This run uses the IHP SG13G2 PDK with a modified .lib file. The gates' delay, capacitance and power values were changed, so the results differ from those of the original IHP SG13G2. The other PDK files (.lef, .gds, wire RC) are unchanged.

`src/rtl/cache_types_pkg.sv`:
```
// Shared types for the data cache: address layout, frame contents and the
// controller state encoding.
//   DC_SETS / DC_IDX_W / DC_TAG_W : default cache geometry (16 frames)
//   DC_TAG_MAX                     : stored tag width, wide enough for any SETS >= 2
//   dc_addr_t                      : byte address split at the default geometry
//   dc_frame_t                     : one cache frame (valid, dirty, tag, 2 words)
//   dc_state_e                     : controller states
package cache_types_pkg;

  localparam int unsigned DC_SETS      = 16;
  localparam int unsigned DC_IDX_W     = $clog2(DC_SETS);
  localparam int unsigned DC_TAG_W     = 29 - DC_IDX_W;
  localparam int unsigned DC_BLK_WORDS = 2;
  localparam int unsigned DC_TAG_MAX   = 28;

  typedef struct packed {
    logic [DC_TAG_W-1:0] tag;
    logic [DC_IDX_W-1:0] idx;
    logic                blkoff;
    logic [1:0]          bytoff;
  } dc_addr_t;

  typedef struct packed {
    logic                              valid;
    logic                              dirty;
    logic [DC_TAG_MAX-1:0]             tag;
    logic [DC_BLK_WORDS-1:0][31:0]     word;
  } dc_frame_t;

  typedef enum logic [3:0] {
    IDLE,
    WB0,
    WB1,
    LD0,
    LD1,
    FLUSH_SCAN,
    FL0,
    FL1,
    DONE
  } dc_state_e;

endpackage

```
`src/rtl/dcache_frame_array.sv`:
```
// Frame storage for the direct-mapped data cache.
//   CLK, nRST    : clock, asynchronous active-low clear of every frame
//   idx          : frame index shared by the read and write ports
//   rd_frame     : contents of frame idx
//   wr_word_en   : write wr_data into word wr_off of frame idx
//   wr_dirty_en  : load wr_dirty into the dirty bit of frame idx
//   wr_fill_en   : set valid and load wr_tag into frame idx
module dcache_frame_array
  import cache_types_pkg::*;
#(
  parameter int unsigned SETS = DC_SETS
) (
  input  logic                    CLK,
  input  logic                    nRST,
  input  logic [$clog2(SETS)-1:0] idx,
  output dc_frame_t               rd_frame,
  input  logic                    wr_word_en,
  input  logic                    wr_off,
  input  logic [31:0]             wr_data,
  input  logic                    wr_dirty_en,
  input  logic                    wr_dirty,
  input  logic                    wr_fill_en,
  input  logic [DC_TAG_MAX-1:0]   wr_tag
);

  dc_frame_t frames [SETS];

  assign rd_frame = frames[idx];

  always_ff @(posedge CLK or negedge nRST) begin
    if (!nRST) begin
      for (int unsigned i = 0; i < SETS; i++) begin
        frames[i] <= '0;
      end
    end else begin
      if (wr_word_en) begin
        frames[idx].word[wr_off] <= wr_data;
      end
      if (wr_dirty_en) begin
        frames[idx].dirty <= wr_dirty;
      end
      if (wr_fill_en) begin
        frames[idx].valid <= 1'b1;
        frames[idx].tag   <= wr_tag;
      end
    end
  end

endmodule

```
`src/rtl/dcache_responder.sv`:
```
// Direct-mapped, write-back, write-allocate data cache with halt-time flush.
//   CLK, nRST                 : clock, asynchronous active-low reset
//   dmemREN/WEN/addr/store    : datapath request (held until dhit)
//   halt                      : start writing every dirty block back
//   dhit, dmemload            : request serviced this cycle, load data
//   flushed                   : flush complete, held until reset
//   dREN/dWEN/daddr/dstore    : memory-side word transfer request
//   dwait, dload              : memory busy flag, memory read data
module dcache_responder
  import cache_types_pkg::*;
#(
  parameter int unsigned SETS = DC_SETS
) (
  input  logic        CLK,
  input  logic        nRST,
  input  logic        dmemREN,
  input  logic        dmemWEN,
  input  logic [31:0] dmemaddr,
  input  logic [31:0] dmemstore,
  input  logic        halt,
  output logic        dhit,
  output logic [31:0] dmemload,
  output logic        flushed,
  output logic        dREN,
  output logic        dWEN,
  output logic [31:0] daddr,
  output logic [31:0] dstore,
  input  logic        dwait,
  input  logic [31:0] dload
);

  localparam int unsigned IDX_W = $clog2(SETS);
  localparam int unsigned TAG_W = 29 - IDX_W;

  dc_state_e        state, state_next;
  logic [IDX_W-1:0] scan_idx, scan_idx_next;

  logic [TAG_W-1:0] req_tag;
  logic [IDX_W-1:0] req_idx;
  logic             req_off;
  logic             req;
  logic             unused_bytoff;

  assign req_tag       = dmemaddr[31:3+IDX_W];
  assign req_idx       = dmemaddr[2+IDX_W:3];
  assign req_off       = dmemaddr[2];
  assign req           = dmemREN | dmemWEN;
  assign unused_bytoff = ^dmemaddr[1:0];

  logic             flushing;
  logic [IDX_W-1:0] frame_idx;
  dc_frame_t        frame;
  logic [TAG_W-1:0] frame_tag;
  logic             tag_match;
  logic             last_idx;

  // The flush walks its own index; everything else looks at the request's frame.
  assign flushing  = (state == FLUSH_SCAN) || (state == FL0) || (state == FL1);
  assign frame_idx = flushing ? scan_idx : req_idx;
  assign frame_tag = frame.tag[TAG_W-1:0];
  assign tag_match = frame.valid && (frame.tag == DC_TAG_MAX'(req_tag));
  assign last_idx  = (scan_idx == IDX_W'(SETS - 1));

  logic        wr_word_en;
  logic        wr_off;
  logic [31:0] wr_data;
  logic        wr_dirty_en;
  logic        wr_dirty;
  logic        wr_fill_en;

  dcache_frame_array #(
    .SETS(SETS)
  ) u_frames (
    .CLK        (CLK),
    .nRST       (nRST),
    .idx        (frame_idx),
    .rd_frame   (frame),
    .wr_word_en (wr_word_en),
    .wr_off     (wr_off),
    .wr_data    (wr_data),
    .wr_dirty_en(wr_dirty_en),
    .wr_dirty   (wr_dirty),
    .wr_fill_en (wr_fill_en),
    .wr_tag     (DC_TAG_MAX'(req_tag))
  );

  always_ff @(posedge CLK or negedge nRST) begin
    if (!nRST) begin
      state    <= IDLE;
      scan_idx <= '0;
    end else begin
      state    <= state_next;
      scan_idx <= scan_idx_next;
    end
  end

  always_comb begin
    state_next    = state;
    scan_idx_next = scan_idx;
    dhit          = 1'b0;
    dmemload      = '0;
    flushed       = 1'b0;
    dREN          = 1'b0;
    dWEN          = 1'b0;
    daddr         = '0;
    dstore        = '0;
    wr_word_en    = 1'b0;
    wr_off        = 1'b0;
    wr_data       = '0;
    wr_dirty_en   = 1'b0;
    wr_dirty      = 1'b0;
    wr_fill_en    = 1'b0;

    unique case (state)
      IDLE: begin
        // halt wins over a request presented in the same cycle
        if (halt) begin
          state_next    = FLUSH_SCAN;
          scan_idx_next = '0;
        end else if (req) begin
          if (tag_match) begin
            dhit     = 1'b1;
            dmemload = frame.word[req_off];
            if (dmemWEN) begin
              wr_word_en  = 1'b1;
              wr_off      = req_off;
              wr_data     = dmemstore;
              wr_dirty_en = 1'b1;
              wr_dirty    = 1'b1;
            end
          end else begin
            state_next = (frame.valid && frame.dirty) ? WB0 : LD0;
          end
        end
      end

      WB0: begin
        dWEN   = 1'b1;
        daddr  = {frame_tag, req_idx, 1'b0, 2'b00};
        dstore = frame.word[0];
        if (!dwait) state_next = WB1;
      end

      WB1: begin
        dWEN   = 1'b1;
        daddr  = {frame_tag, req_idx, 1'b1, 2'b00};
        dstore = frame.word[1];
        if (!dwait) begin
          wr_dirty_en = 1'b1;
          state_next  = LD0;
        end
      end

      LD0: begin
        dREN  = 1'b1;
        daddr = {req_tag, req_idx, 1'b0, 2'b00};
        if (!dwait) begin
          wr_word_en = 1'b1;
          wr_data    = dload;
          state_next = LD1;
        end
      end

      LD1: begin
        dREN  = 1'b1;
        daddr = {req_tag, req_idx, 1'b1, 2'b00};
        if (!dwait) begin
          wr_word_en  = 1'b1;
          wr_off      = 1'b1;
          wr_data     = dload;
          wr_dirty_en = 1'b1;
          wr_fill_en  = 1'b1;
          state_next  = IDLE;
        end
      end

      FLUSH_SCAN: begin
        if (frame.valid && frame.dirty) begin
          state_next = FL0;
        end else if (last_idx) begin
          state_next = DONE;
        end else begin
          scan_idx_next = scan_idx + 1'b1;
        end
      end

      FL0: begin
        dWEN   = 1'b1;
        daddr  = {frame_tag, scan_idx, 1'b0, 2'b00};
        dstore = frame.word[0];
        if (!dwait) state_next = FL1;
      end

      FL1: begin
        dWEN   = 1'b1;
        daddr  = {frame_tag, scan_idx, 1'b1, 2'b00};
        dstore = frame.word[1];
        if (!dwait) begin
          wr_dirty_en = 1'b1;
          if (last_idx) begin
            state_next = DONE;
          end else begin
            scan_idx_next = scan_idx + 1'b1;
            state_next    = FLUSH_SCAN;
          end
        end
      end

      DONE: begin
        flushed = 1'b1;
      end

      default: begin
        state_next = IDLE;
      end
    endcase
  end

endmodule
```
`config.mk`:
```
export PLATFORM = ihp-sg13g2
export DESIGN_NAME = dcache_responder
export DESIGN_NICKNAME = d
export VERILOG_FILES = /design/src/rtl/cache_types_pkg.sv /design/src/rtl/dcache_frame_array.sv /design/src/rtl/dcache_responder.sv
export SDC_FILE = /design/constraint.sdc
export NUM_CORES = 2
export LEC_CHECK = 0
export BUFFER_PORTS_ARGS = -buffer_cell sg13g2_buf_4
export CAP_MARGIN = 20
export CORE_MARGIN = 20
export CORE_UTILIZATION = 45
export DETAILED_ROUTE_END_ITERATION = 12
export HOLD_SLACK_MARGIN = 0.05
export LIB_FILES = /design/modified/sg13g2_stdcell_typ_1p20V_25C.lib
export PLACE_DENSITY = 0.72
export SETUP_SLACK_MARGIN = 0.5
export SLEW_MARGIN = 10
export SYNTH_ARGS = -nofsm -noshare
export SYNTH_HDL_FRONTEND = slang
export SYNTH_HIERARCHICAL = 1
export SYNTH_SLANG_ARGS = --single-unit
```
`constraint.sdc`:
```
create_clock -name CLK -period 3.8 [get_ports CLK]
set_input_delay 0.76 -clock CLK [delete_from_list [all_inputs] [get_ports CLK]]
set_output_delay 0.76 -clock CLK [all_outputs]
set_load 0.01 [all_outputs]
```
`ihp-sg13g2_excerpts/config.mk`:
```
# Excerpt of ihp-sg13g2/config.mk
# The design's config.mk overrides what is set with ?=.
export DONT_USE_CELLS += \
sg13g2_lgcp_1 \
sg13g2_sighold \
sg13g2_slgcp_1 \
sg13g2_dfrbp_2
export IO_PLACER_V ?= Metal2
export IO_PLACER_H ?= Metal3
export MIN_ROUTING_LAYER    ?= Metal2
export MAX_ROUTING_LAYER    ?= Metal5
```
`ihp-sg13g2_excerpts/tech.lef`:
```
# Excerpt of ihp-sg13g2/lef/sg13g2_tech.lef
LAYER Metal2
  TYPE ROUTING ;
  DIRECTION VERTICAL ;
  PITCH 0.48 ;
  WIDTH 0.20 ;
END Metal2
LAYER Metal3
  TYPE ROUTING ;
  DIRECTION HORIZONTAL ;
  PITCH 0.42 ;
  WIDTH 0.20 ;
END Metal3
LAYER Metal4
  TYPE ROUTING ;
  DIRECTION VERTICAL ;
  PITCH 0.48 ;
  WIDTH 0.20 ;
END Metal4
LAYER Metal5
  TYPE ROUTING ;
  DIRECTION HORIZONTAL ;
  PITCH 0.42 ;
  WIDTH 0.20 ;
END Metal5
# Excerpt of ihp-sg13g2/lef/sg13g2_stdcell.lef
SITE CoreSite
  CLASS CORE ;
  SIZE 0.48 BY 3.78 ;
END CoreSite
```
`ihp-sg13g2_excerpts/setRC.tcl`:
```
# Excerpt of ihp-sg13g2/setRC.tcl
# kohm/um and pF/um, for estimates until the routed wires are extracted.
set_layer_rc -layer Metal2 -resistance 2.53519E-03 -capacitance 1.69121E-04
set_layer_rc -layer Metal3 -resistance 1.54329E-03 -capacitance 1.82832E-04
set_layer_rc -layer Metal4 -resistance 6.31424E-04 -capacitance 1.66454E-04
set_layer_rc -layer Metal5 -resistance 6.84051E-04 -capacitance 8.57431E-05
set_wire_rc -signal -resistance 2.07259E-03 -capacitance 1.73072E-04
set_wire_rc -clock -resistance 2.48603E-03 -capacitance 1.44812E-04
```
`ihp-sg13g2_excerpts/modified/cells.lib`:
```
/* modified .lib (not the original values) */
/* An excerpt, not the whole library; the values are the modified ones that the flow read. Cells:
   for some kinds of gate, the type with the most instances after synthesis. Some cells of the worst
   setup path after synthesis are included. Delay tables are given for some arcs of that path, cut
   to the rows and columns near its slews and loads. Of an arc's conditions, only those that set its
   delay on the path are kept. The other tables are samples, cut to their first index points.
   Everything else is left out. */
/* /design/modified/sg13g2_stdcell_typ_1p20V_25C.lib (modified) */
library (sg13g2_stdcell_typ_1p20V_25C) {
  delay_model : table_lookup;
  capacitive_load_unit (1,pf);
  leakage_power_unit : "1pW";
  time_unit : "1ns";
  voltage_unit : "1V";
  nom_voltage : 1.2;
  power_lut_template (POWER_7x7ds1) {
    variable_1 : input_transition_time;
    variable_2 : total_output_net_capacitance;
  }
  lu_table_template (TIMING_DELAY_7x7ds1) {
    variable_1 : input_net_transition;
    variable_2 : total_output_net_capacitance;
  }
  power_lut_template (passive_POWER_7x1ds1) {
    variable_1 : input_transition_time;
  }
  cell (sg13g2_a22oi_1) {
    area : 10.8486;
    cell_leakage_power : 191.634;
    pin (Y) {
      direction : "output";
      function : "!((A1*A2)+(B1*B2))";
      timing () {
        related_pin : "B1";
        timing_sense : negative_unate;
        timing_type : combinational;
        when : "(A1 * !A2)";
        cell_rise (TIMING_DELAY_7x7ds1) {
          index_1 ("0.0186, 0.0966, 0.174");
          index_2 ("0.001, 0.0234");
          values ( \
            "0.0359177, 0.11925", \
            "0.055184, 0.141893", \
            "0.0683254, 0.163569" \
          );
        }
      }
      internal_power () {
        related_pin : "B2";
        rise_power (POWER_7x7ds1) {
          index_1 ("0.0186, 0.0966");
          index_2 ("0.001, 0.0234");
          values ( \
            "0.00245076, 0.00268218", \
            "0.00219997, 0.00246803" \
          );
        }
      }
    }
    pin (A1) {
      direction : "input";
      capacitance : 0.00294843;
    }
    pin (A2) {
      direction : "input";
      capacitance : 0.00294091;
    }
    pin (B1) {
      direction : "input";
      capacitance : 0.00288598;
    }
    pin (B2) {
      direction : "input";
      capacitance : 0.00286462;
    }
  }
  cell (sg13g2_and2_1) {
    area : 9.072;
    cell_leakage_power : 115.592;
    pin (X) {
      direction : "output";
      function : "(A*B)";
      timing () {
        related_pin : "B";
        timing_sense : positive_unate;
        timing_type : combinational;
        cell_rise (TIMING_DELAY_7x7ds1) {
          index_1 ("0.0966, 0.174, 0.3294");
          index_2 ("0.001, 0.0234, 0.039");
          values ( \
            "0.0854969, 0.143988, 0.18065", \
            "0.103202, 0.1627, 0.19941", \
            "0.128742, 0.190359, 0.227004" \
          );
        }
      }
    }
    pin (A) {
      direction : "input";
      capacitance : 0.00183064;
    }
    pin (B) {
      direction : "input";
      capacitance : 0.00182601;
    }
  }
  cell (sg13g2_buf_1) {
    area : 7.2576;
    cell_leakage_power : 105.904;
    pin (X) {
      direction : "output";
      function : "A";
    }
    pin (A) {
      direction : "input";
      capacitance : 0.00190125;
    }
  }
  cell (sg13g2_buf_4) {
    area : 14.5152;
    pin (X) {
      direction : "output";
      function : "A";
      timing () {
        related_pin : "A";
        timing_sense : positive_unate;
        timing_type : combinational;
        cell_rise (TIMING_DELAY_7x7ds1) {
          index_1 ("0.0186, 0.0966");
          index_2 ("0.0936, 0.156");
          values ( \
            "0.168443, 0.219068", \
            "0.217757, 0.268119" \
          );
        }
      }
    }
    pin (A) {
      direction : "input";
      capacitance : 0.00310981;
    }
  }
  cell (sg13g2_dfrbpq_1) {
    area : 48.9888;
    cell_leakage_power : 382.887;
    pin (Q) {
      direction : "output";
      function : "IQ";
      timing () {
        related_pin : "CLK";
        timing_sense : non_unate;
        timing_type : rising_edge;
        cell_rise (TIMING_DELAY_7x7ds1) {
          index_1 ("0.0186, 0.0966");
          index_2 ("0.001, 0.0234, 0.039");
          values ( \
            "0.143807, 0.203832, 0.243682", \
            "0.178372, 0.238926, 0.278883" \
          );
        }
      }
    }
    pin (CLK) {
      direction : "input";
      capacitance : 0.00235423;
      internal_power () {
        rise_power (passive_POWER_7x1ds1) {
          index_1 ("0.0186, 0.0966");
          values ( \
            "0.0154655, 0.0149247" \
          );
        }
      }
    }
    pin (D) {
      direction : "input";
      capacitance : 0.00120668;
    }
    pin (RESET_B) {
      direction : "input";
      capacitance : 0.00432366;
    }
    ff (IQ,IQN) {
      clear : "RESET_B'";
      clocked_on : "CLK";
      next_state : "D";
    }
  }
  cell (sg13g2_inv_1) {
    area : 5.4432;
    cell_leakage_power : 66.7834;
    pin (Y) {
      direction : "output";
      function : "!(A)";
      timing () {
        related_pin : "A";
        timing_sense : negative_unate;
        timing_type : combinational;
        cell_rise (TIMING_DELAY_7x7ds1) {
          index_1 ("0.0186, 0.0966, 0.174");
          index_2 ("0.001, 0.0234, 0.039");
          values ( \
            "0.0164518, 0.0679175, 0.10251", \
            "0.0318667, 0.101903, 0.137874", \
            "0.0395674, 0.128824, 0.16899" \
          );
        }
      }
    }
    pin (A) {
      direction : "input";
      capacitance : 0.00295347;
    }
  }
  cell (sg13g2_mux2_1) {
    area : 18.144;
    cell_leakage_power : 288.217;
    pin (X) {
      direction : "output";
      function : "(!S*A0)+(S*A1)";
      timing () {
        related_pin : "S";
        timing_sense : negative_unate;
        timing_type : combinational;
        when : "(A0 * !A1)";
        cell_fall (TIMING_DELAY_7x7ds1) {
          index_1 ("0.0186, 0.0966");
          index_2 ("0.001, 0.0234");
          values ( \
            "0.102569, 0.151466", \
            "0.127274, 0.176118" \
          );
        }
      }
      internal_power () {
        related_pin : "S";
        rise_power (POWER_7x7ds1) {
          index_1 ("0.0186, 0.0966");
          index_2 ("0.001, 0.0234, 0.039");
          values ( \
            "0.00807833, 0.00841706, 0.00844153", \
            "0.00799703, 0.00831859, 0.00837057" \
          );
        }
      }
    }
    pin (A0) {
      direction : "input";
      capacitance : 0.00291958;
    }
    pin (A1) {
      direction : "input";
      capacitance : 0.00302884;
    }
    pin (S) {
      direction : "input";
      capacitance : 0.00530283;
    }
  }
  cell (sg13g2_nand2_1) {
    area : 7.2576;
    cell_leakage_power : 114.556;
    pin (Y) {
      direction : "output";
      function : "!(A*B)";
      timing () {
        related_pin : "A";
        timing_sense : negative_unate;
        timing_type : combinational;
        cell_fall (TIMING_DELAY_7x7ds1) {
          index_1 ("0.0186, 0.0966");
          index_2 ("0.001, 0.0234, 0.039");
          values ( \
            "0.0295463, 0.121659, 0.184125", \
            "0.0518726, 0.162287, 0.225573" \
          );
        }
      }
    }
    pin (A) {
      direction : "input";
      capacitance : 0.00196243;
    }
    pin (B) {
      direction : "input";
      capacitance : 0.00202512;
    }
  }
  cell (sg13g2_nor2_1) {
    area : 7.2576;
    cell_leakage_power : 127.702;
    pin (Y) {
      direction : "output";
      function : "!(A+B)";
    }
    pin (A) {
      direction : "input";
      capacitance : 0.00255417;
    }
    pin (B) {
      direction : "input";
      capacitance : 0.00245201;
    }
  }
  cell (sg13g2_nor4_2) {
    area : 21.7728;
    pin (Y) {
      direction : "output";
      function : "!(A+B+C+D)";
      timing () {
        related_pin : "D";
        timing_sense : negative_unate;
        timing_type : combinational;
        cell_rise (TIMING_DELAY_7x7ds1) {
          index_1 ("0.0186, 0.0966");
          index_2 ("0.001, 0.0468");
          values ( \
            "0.0579073, 0.31612", \
            "0.0804796, 0.339944" \
          );
        }
      }
    }
    pin (A) {
      direction : "input";
      capacitance : 0.00483746;
    }
    pin (B) {
      direction : "input";
      capacitance : 0.00480241;
    }
    pin (C) {
      direction : "input";
      capacitance : 0.00476453;
    }
    pin (D) {
      direction : "input";
      capacitance : 0.00464853;
    }
  }
  cell (sg13g2_o21ai_1) {
    area : 9.072;
    cell_leakage_power : 119.042;
    pin (Y) {
      direction : "output";
      function : "!((A1+A2)*B1)";
      timing () {
        related_pin : "A1";
        timing_sense : negative_unate;
        timing_type : combinational;
        cell_rise (TIMING_DELAY_7x7ds1) {
          index_1 ("0.0186, 0.0966, 0.174");
          index_2 ("0.001, 0.0234, 0.039");
          values ( \
            "0.0601573, 0.201264, 0.297886", \
            "0.0858135, 0.230429, 0.327305", \
            "0.102496, 0.255389, 0.352619" \
          );
        }
      }
    }
    pin (A1) {
      direction : "input";
      capacitance : 0.00259609;
    }
    pin (A2) {
      direction : "input";
      capacitance : 0.00257226;
    }
    pin (B1) {
      direction : "input";
      capacitance : 0.00247142;
    }
  }
  cell (sg13g2_or2_1) {
    area : 9.072;
    cell_leakage_power : 109.15;
    pin (X) {
      direction : "output";
      function : "(A+B)";
      timing () {
        related_pin : "A";
        timing_sense : positive_unate;
        timing_type : combinational;
        cell_rise (TIMING_DELAY_7x7ds1) {
          index_1 ("0.0186, 0.0966");
          index_2 ("0.001, 0.0234, 0.039");
          values ( \
            "0.054112, 0.117447, 0.159143", \
            "0.0897892, 0.153627, 0.195373" \
          );
        }
      }
    }
    pin (A) {
      direction : "input";
      capacitance : 0.0017775;
    }
    pin (B) {
      direction : "input";
      capacitance : 0.00165393;
    }
  }
  cell (sg13g2_tielo) {
    area : 7.2576;
    cell_leakage_power : 59.5834;
    pin (L_LO) {
      direction : "output";
      function : "0";
    }
  }
  cell (sg13g2_xor2_1) {
    area : 14.5152;
    cell_leakage_power : 288.315;
    pin (X) {
      direction : "output";
      function : "(A^B)";
      timing () {
        related_pin : "A";
        timing_sense : positive_unate;
        timing_type : combinational;
        when : "!B";
        cell_fall (TIMING_DELAY_7x7ds1) {
          index_1 ("0.0186, 0.0966");
          index_2 ("0.001, 0.0234");
          values ( \
            "0.0972992, 0.165601", \
            "0.129406, 0.198833" \
          );
        }
      }
    }
    pin (A) {
      direction : "input";
      capacitance : 0.00442386;
    }
    pin (B) {
      direction : "input";
      capacitance : 0.00395442;
    }
  }
}
```
The following results are with the modified .lib, not the original.
Word level (Yosys, flattened, before mapping)
Index checks and enable logic that the tools add are counted.
- bitwise gates (word level): 3
- muxes and demuxes: 75
- eq/ne operators: 21
- reduce and logical (&&, ||, !) cells: 15
- $lt $le $gt $ge: 5
- $add $sub $neg: 1
- operators with widths (operator ; number):
    bitwise mux 1504 bit ; 4
    two-way mux 1504 bit ; 3
    demux 94 bit (select 4 bit) ; 4
    two-way mux 32 bit ; 12
    binary-select mux 94 bit (select 4 bit) ; 1
    two-way mux 94 bit ; 3
    case mux 32 bit (6 select lines) ; 1
    case mux 32 bit (2 select lines) ; 2
    two-way mux 93 bit ; 1
    two-way mux 92 bit ; 1
    two-way mux 4 bit ; 17
    two-way mux 64 bit ; 1
    case mux 4 bit (9 select lines) ; 1
    demux 32 bit (select 1 bit) ; 1
    equality test 28 x 25 -> 1 bit ; 1
    two-way mux 1 bit ; 18
    equality test 4 x 3 -> 1 bit (second input constant) ; 4
    != test 2 bit (second input constant) ; 8
    case mux 4 bit (3 select lines) ; 1
    AND reduction 10 bit ; 1
    equality test 4 x 2 -> 1 bit (second input constant) ; 2
    equality test 4 bit (second input constant) ; 2
    != test 3 bit (second input constant) ; 2
    case mux 1 bit (2 select lines) ; 3
    19 further kinds ; 26
- output and inout port bits: 100
- bits in registers: 1512
- input bits: 102

Depth between registers and ports, before layout
- depth after elaboration: 27
- depth in mapped cells: 28

Cells and area by module
The synthesis kept the hierarchy.
- modules (own cells, without submodules) (module ; times used ; seq. area each (µm²) ; cells each ; area an instance (µm²)):
    dcache_frame_array ; 1 ; 73679.2 ; 4280 ; 127334.7
    dcache_responder ; 1 ; 391.9 ; 475 ; 4878.1

Least setup slack after synthesis
OpenSTA, ideal clock, no wires.
- path type: input to register
- start point: input dmemaddr[4]
- end point: register u_frames/frames[502] in the netlist's numbering
- buffers on the path: 10
- data required time: 3.690 ns
- stages on the path: 23
- setup slack: 0.505 ns
- setup time: 0.110 ns
- arrival: 3.185 ns
- cell sequence: mux2_1 > buf_16 > buf_8 > buf_8 > buf_4 > mux4_1 > a22oi_1 > nand2_1 > xor2_1 > nor4_1 > nand4_1 > nor4_2 > and2_1 > buf_8 > or2_1 > buf_8 > nand2_2 > buf_4 > buf_8 > nor3_1 > buf_8 > buf_8 > mux2_1
- RTL lines (what ; line ; RTL):
    start, declared ; dcache_responder.sv:18 ; input logic [31:0] dmemaddr,
    end, declared ; dcache_frame_array.sv:26 ; dc_frame_t frames [SETS];

Final worst setup path
- start point: register state[3]
- end point: register scan_idx[2]
- longest elaborated chain between the ends: 11
- ends and longest elaborated chain (what ; line ; RTL):
    start, declared ; dcache_responder.sv:35 ; dc_state_e state, state_next;
    start signal, assigned ; dcache_responder.sv:92 ; state <= state_next;
    equality test 4 x 3 -> 1 bit, on equally long branches ; dcache_responder.sv:58, dcache_responder.sv:114 ;
    logical OR 1 bit (2 in a row) ; dcache_responder.sv:58 ; assign flushing = (state == FLUSH_SCAN) || (state == FL0) || (state == FL1);
    two-way mux 4 bit ; dcache_responder.sv:59 ; assign frame_idx = flushing ? scan_idx : req_idx;
    inverter 4 -> 5 bit (not written as such) ; dcache_frame_array.sv:28 ; assign rd_frame = frames[idx];
    binary-select mux 94 bit (select 4 bit) ; dcache_frame_array.sv:28 ;
    two-way mux 94 bit (not written as such) (2 in a row) ; dcache_frame_array.sv:28 ;
    logical AND 1 bit ; dcache_responder.sv:178 ; if (frame.valid && frame.dirty) begin
    != test 2 bit (no line) ; -- ;
    AND reduction 4 bit (no line) ; -- ;
    end signal, assigned ; dcache_responder.sv:93 ; scan_idx <= scan_idx_next;
    end, declared ; dcache_responder.sv:36 ; logic [IDX_W-1:0] scan_idx, scan_idx_next;
Parallel ways exist; a longest one is shown, timed or not. The select of a mux whose other input is x is not followed.
A chain may end at the register's enable or synchronous reset.

The excerpt's cells in the synthesized netlist
- instances and area (cell type ; number ; area (µm²)):
    dfrbpq_1 ; 1512 ; 74071.1
    mux2_1 ; 1494 ; 27107.1
    a22oi_1 ; 257 ; 2788.1
    buf_1 ; 232 ; 1683.8
    nand2_1 ; 102 ; 740.3
    buf_4 ; 79 ; 1146.7
    inv_1 ; 68 ; 370.1
    nor2_1 ; 66 ; 479.0
    and2_1 ; 34 ; 308.4
    or2_1 ; 17 ; 154.2
    xor2_1 ; 16 ; 232.2
    o21ai_1 ; 15 ; 136.1
    nor4_2 ; 6 ; 130.6
    tielo ; 1 ; 7.3
    types not in the excerpt (21) ; 856 ; 22857.8
    all cells ; 4755 ; 132212.9

Slew, load and delay along the worst setup path after synthesis
OpenSTA, ideal clock, no wires.
- path type: input to register
- input arrival: 0.7600 ns
- arc by arc (cell type ; pins ; edges ; input transition (ns) ; fanout ; load (pF) ; arc delay (ns)):
    mux2_1 ; A0->X ; rise->rise ; 0.0000 ; 1 ; 0.0146 ; 0.0825
    buf_16 ; A->X ; rise->rise ; 0.0567 ; 10 ; 0.0300 ; 0.0922
    buf_8 ; A->X ; rise->rise ; 0.0267 ; 10 ; 0.0573 ; 0.0941
    buf_8 ; A->X ; rise->rise ; 0.0482 ; 10 ; 0.0726 ; 0.1132
    buf_4 ; A->X ; rise->rise ; 0.0575 ; 10 ; 0.1032 ; 0.2008
    mux4_1 ; S0->X ; rise->fall ; 0.1343 ; 1 ; 0.0028 ; 0.1873
    a22oi_1 ; B1->Y ; fall->rise ; 0.0286 ; 1 ; 0.0020 ; 0.0421
    nand2_1 ; A->Y ; rise->fall ; 0.0370 ; 2 ; 0.0072 ; 0.0614
    xor2_1 ; A->X ; fall->fall ; 0.0543 ; 1 ; 0.0025 ; 0.1167
    nor4_1 ; A->Y ; fall->rise ; 0.0443 ; 1 ; 0.0021 ; 0.1281
    nand4_1 ; C->Y ; rise->fall ; 0.0943 ; 1 ; 0.0045 ; 0.1298
    nor4_2 ; D->Y ; fall->rise ; 0.0948 ; 4 ; 0.0100 ; 0.1310
    and2_1 ; B->X ; rise->rise ; 0.1405 ; 1 ; 0.0073 ; 0.1122
    buf_8 ; A->X ; rise->rise ; 0.0383 ; 9 ; 0.0361 ; 0.0911
    or2_1 ; A->X ; rise->rise ; 0.0370 ; 1 ; 0.0073 ; 0.0804
    buf_8 ; A->X ; rise->rise ; 0.0406 ; 4 ; 0.0099 ; 0.0805
    nand2_2 ; A->Y ; rise->fall ; 0.0226 ; 1 ; 0.0030 ; 0.0326
    buf_4 ; A->X ; fall->fall ; 0.0223 ; 3 ; 0.0161 ; 0.0859
    buf_8 ; A->X ; fall->fall ; 0.0316 ; 10 ; 0.0408 ; 0.0958
    nor3_1 ; B->Y ; fall->rise ; 0.0358 ; 1 ; 0.0073 ; 0.1238
    buf_8 ; A->X ; rise->rise ; 0.1235 ; 5 ; 0.0326 ; 0.1322
    buf_8 ; A->X ; rise->rise ; 0.0394 ; 10 ; 0.0535 ; 0.0996
    mux2_1 ; S->X ; rise->fall ; 0.0466 ; 1 ; 0.0012 ; 0.1119
- arrival: 3.1850 ns
- data required time: 3.6903 ns
- setup slack: 0.5052 ns

The following results are with the modified .lib, not the original.
==> results.yml <==
setup_path:
  start_kind: "flip-flop"
  rr_startpoint: "state[3]"
  critical_path_required_ns: 4.16
  arrival_ns: 5.04
  r2r_slack_ns: -0.88
  r2r_end: "scan_idx[2]"
  endpoint_kind: "flip-flop"
  worstPathMaxFanout: 3
  crit_type: "reg -> reg"
  crit_top_cell: "buf_1"
  slowest_delay_ns: 0.17
  r2r_cells: 55
  cpMaxStageDelayCell: "dfrbpq_1"
sta:
  finalHoldViolCount: 0
  fmax_ghz: 0.214
  fin_skew_ns: 0.0158
  setup_ws_ns: -0.880
  fin_tns_setup_ns: -14.79
  worst_pin_slew_ns: 0.731
  maxSlewViolCount: 0
  finalCriticalPeriod_ns: 4.68
  timing.hold.ws_ns: 0.261
  post-route-period-util_pct: 123
  drv_fanout: 1
  relSlewSlack_pct: 70.9
  setup_viol: 41
  rsz0062_at_grt: "true"
power:
  powerDensity_nw_per_um2: 383
  p_leak_nw: 10100
  p_total_mw: 59.1
  ir_drop_mv: 5.81
min_path:
  holdPathStages: 1
  worstHoldEndpoint: "u_frames/frames[1127]"
  hp-start: "u_frames/frames[1127]"
  hold_class: "reg -> reg"
placed_design:
  dpl_worst_slack_ns: -0.623
  place.port_buffers: 197
  dp_hpwl_mm: 208
  postPlaceCellArea_um2: 136000
  gp_congestion: 0.529
  dp_cells: 5666
final_layout:
  final_area_um2: 155000
  utilization_pct: 53.2
  drive_above_1_share_pct: 20.7
  fin_nets: 6158
  final_cells: 6059
  area_delta_synth_final_pct: 16.9
logic_synthesis:
  synth_most_common_cell: "dfrbpq_1"
  synth_simple_gate_area_share_pct: 2.46
  synth_comb_area_leader: "multiplexers"
  synth_mux_area_share_pct: 31.3
  synth_cell_types: 35
  avgSynthCellArea_um2: 27.8
  synthFlopType: "dfrbpq_1"
  ys_seq_area_share_pct: 56.0
  yosysTopAreaCell: "dfrbpq_1"
  synth_area_leaders: "dfrbpq_1, mux2_1, mux4_1"
  synth_compound_area_share_pct: 2.80
  synth.top_cells.by_count: "dfrbpq_1, mux2_1, mux4_1"
  synth_top_area_share_pct: 56.0
  ys_warn_count: 4
  synth_xor_area_share_pct: 0.285
  synth_cells: 4755
  synth-seq-cells: 1512
  syn_area_um2: 132000
routing:
  finalWirelength_mm: 283
  routedWlPerCell_um: 46.7
  routed-via-count: 44860
  vias_per_cell: 7.40
  drt_iter0_markers: 2678
  drc: 0
  ant_nets: 0
  firstDrtPassIters: 5
clock_tree:
  cts_tree: "built"
  clkSinkCount: 1512
  cts.htree.levels: 5
  clock-root-buffer: "buf_16"
  clk_pin_slew_worst_paths_ns: 0.03
  clock_path_buffers: 4
  clk_latency_ns: 0.49
  cts_buffers: 239
floorplan:
  die_h_um: 582
  rows: 142
  taps: 0
  die_w_um: 582
  die_area_um2: 339000
  coreArea_um2: 291000
  start_util_pct: 45.5
  io-pin-count: 202
outcome:
  outcome: "complete, but fails checks"
  violations: "max-fanout violations, negative setup slack"
global_routing:
  grt_pass1_vias: 48472
  grtUsageTotal_pct: 10.4
  grt_max_degree: 17
  grt_overflow: 0
  grt_pass1_wl_mm: 409
  antenna_found_initial: 3
run:
  cap_violations: 0
layout by cell type, fill, tap and decap left out, drive strengths merged, types with 6 or more instances in the layout:
cell type     n
nand3        16
nand4         6
or2          17
inv          69
nand3b        8
xor2         16
xnor2        10
mux4        376
nand2b       17
o21ai        15
nor4         11
nor2b        39
dfrbpq     1512
mux2       1494
nor3         25
nor2         80
a22oi       257
a21o         33
nand2       105
buf        1872
and2         34
a21oi        39
final cells by class:
cell class / count / area, µm²
Antenna cell: 1 / 5.44
Clock buffer: 242 / 11000
Clock inverter: 1 / 7.26
Fill cell: 13946 / 136000
Inverter: 68 / 377
Multi-Input combinational cell: 2600 / 49100
Sequential cell: 1512 / 74100
Tie cell: 5 / 36.3
Timing Repair Buffer: 1630 / 20000
timing repair:
action | 4_1_cts | 5_1_grt
endpoints found under the setup margin | 1105 | 1111
pin swaps | 44 | 22
setup buffers | 116 | 33
resized for setup | 614 | 253
hold buffers | 0 | 0
critical path, delay by kind of cell (launching register included):
kind,cells,cell delay (ns)
AND/OR/NAND/NOR,3,0.26
flip-flops,1,0.17
AO/OA/AOI/OAI,1,0.09
buffers and inverters,51,4.03
sequential cells by signal (all words and copies together), names as in the netlist:
| signal | cells |
|---|---|
| state | 4 |
| scan_idx | 4 |
| u_frames/frames | 1504 |
worst max-delay path by stage:
stage                     slack (ns)   startpoint                   end
after floorplan                 0.51  dmemaddr[4]  u_frames/frames[502]
after global placement         -0.61  dmemaddr[6]  u_frames/frames[569]
after detailed placement       -0.62  dmemaddr[5]  u_frames/frames[567]
after CTS                      -0.24     state[3]          dmemload[30]
after global routing           -1.08     state[3]           scan_idx[3]
final                          -0.88     state[3]           scan_idx[2]
kinds of logic after synthesis:
kind of cell	Yosys count
AOI/OAI and AO/OA	344
and+or+nand+nor	360
DFF	1512
other	1
xor gates and xnor gates	26
buffers and inverters	642
muxes	1870
layer usage:
layer   vias to the layer above  GRT usage (%)  routed length, µm  share of wire, %
Metal1                    21680              -                  -                 -
Metal2                    22295           24.1             143000                51
Metal3                      864           17.7             132000                47
Metal4                       21          0.390               7570               2.7
Metal5                        -         0.0497                446              0.16
where the power goes:
group | switching (mW) | total (mW) | internal, mW
combinational | 3.98 | 9.58 | 5.59
clock | 4.27 | 13.6 | 9.34
sequential | 0.877 | 36.0 | 35.1
total | 9.13 | 59.1 | 50.0
Note: power is estimated with default switching activity, not from simulation.
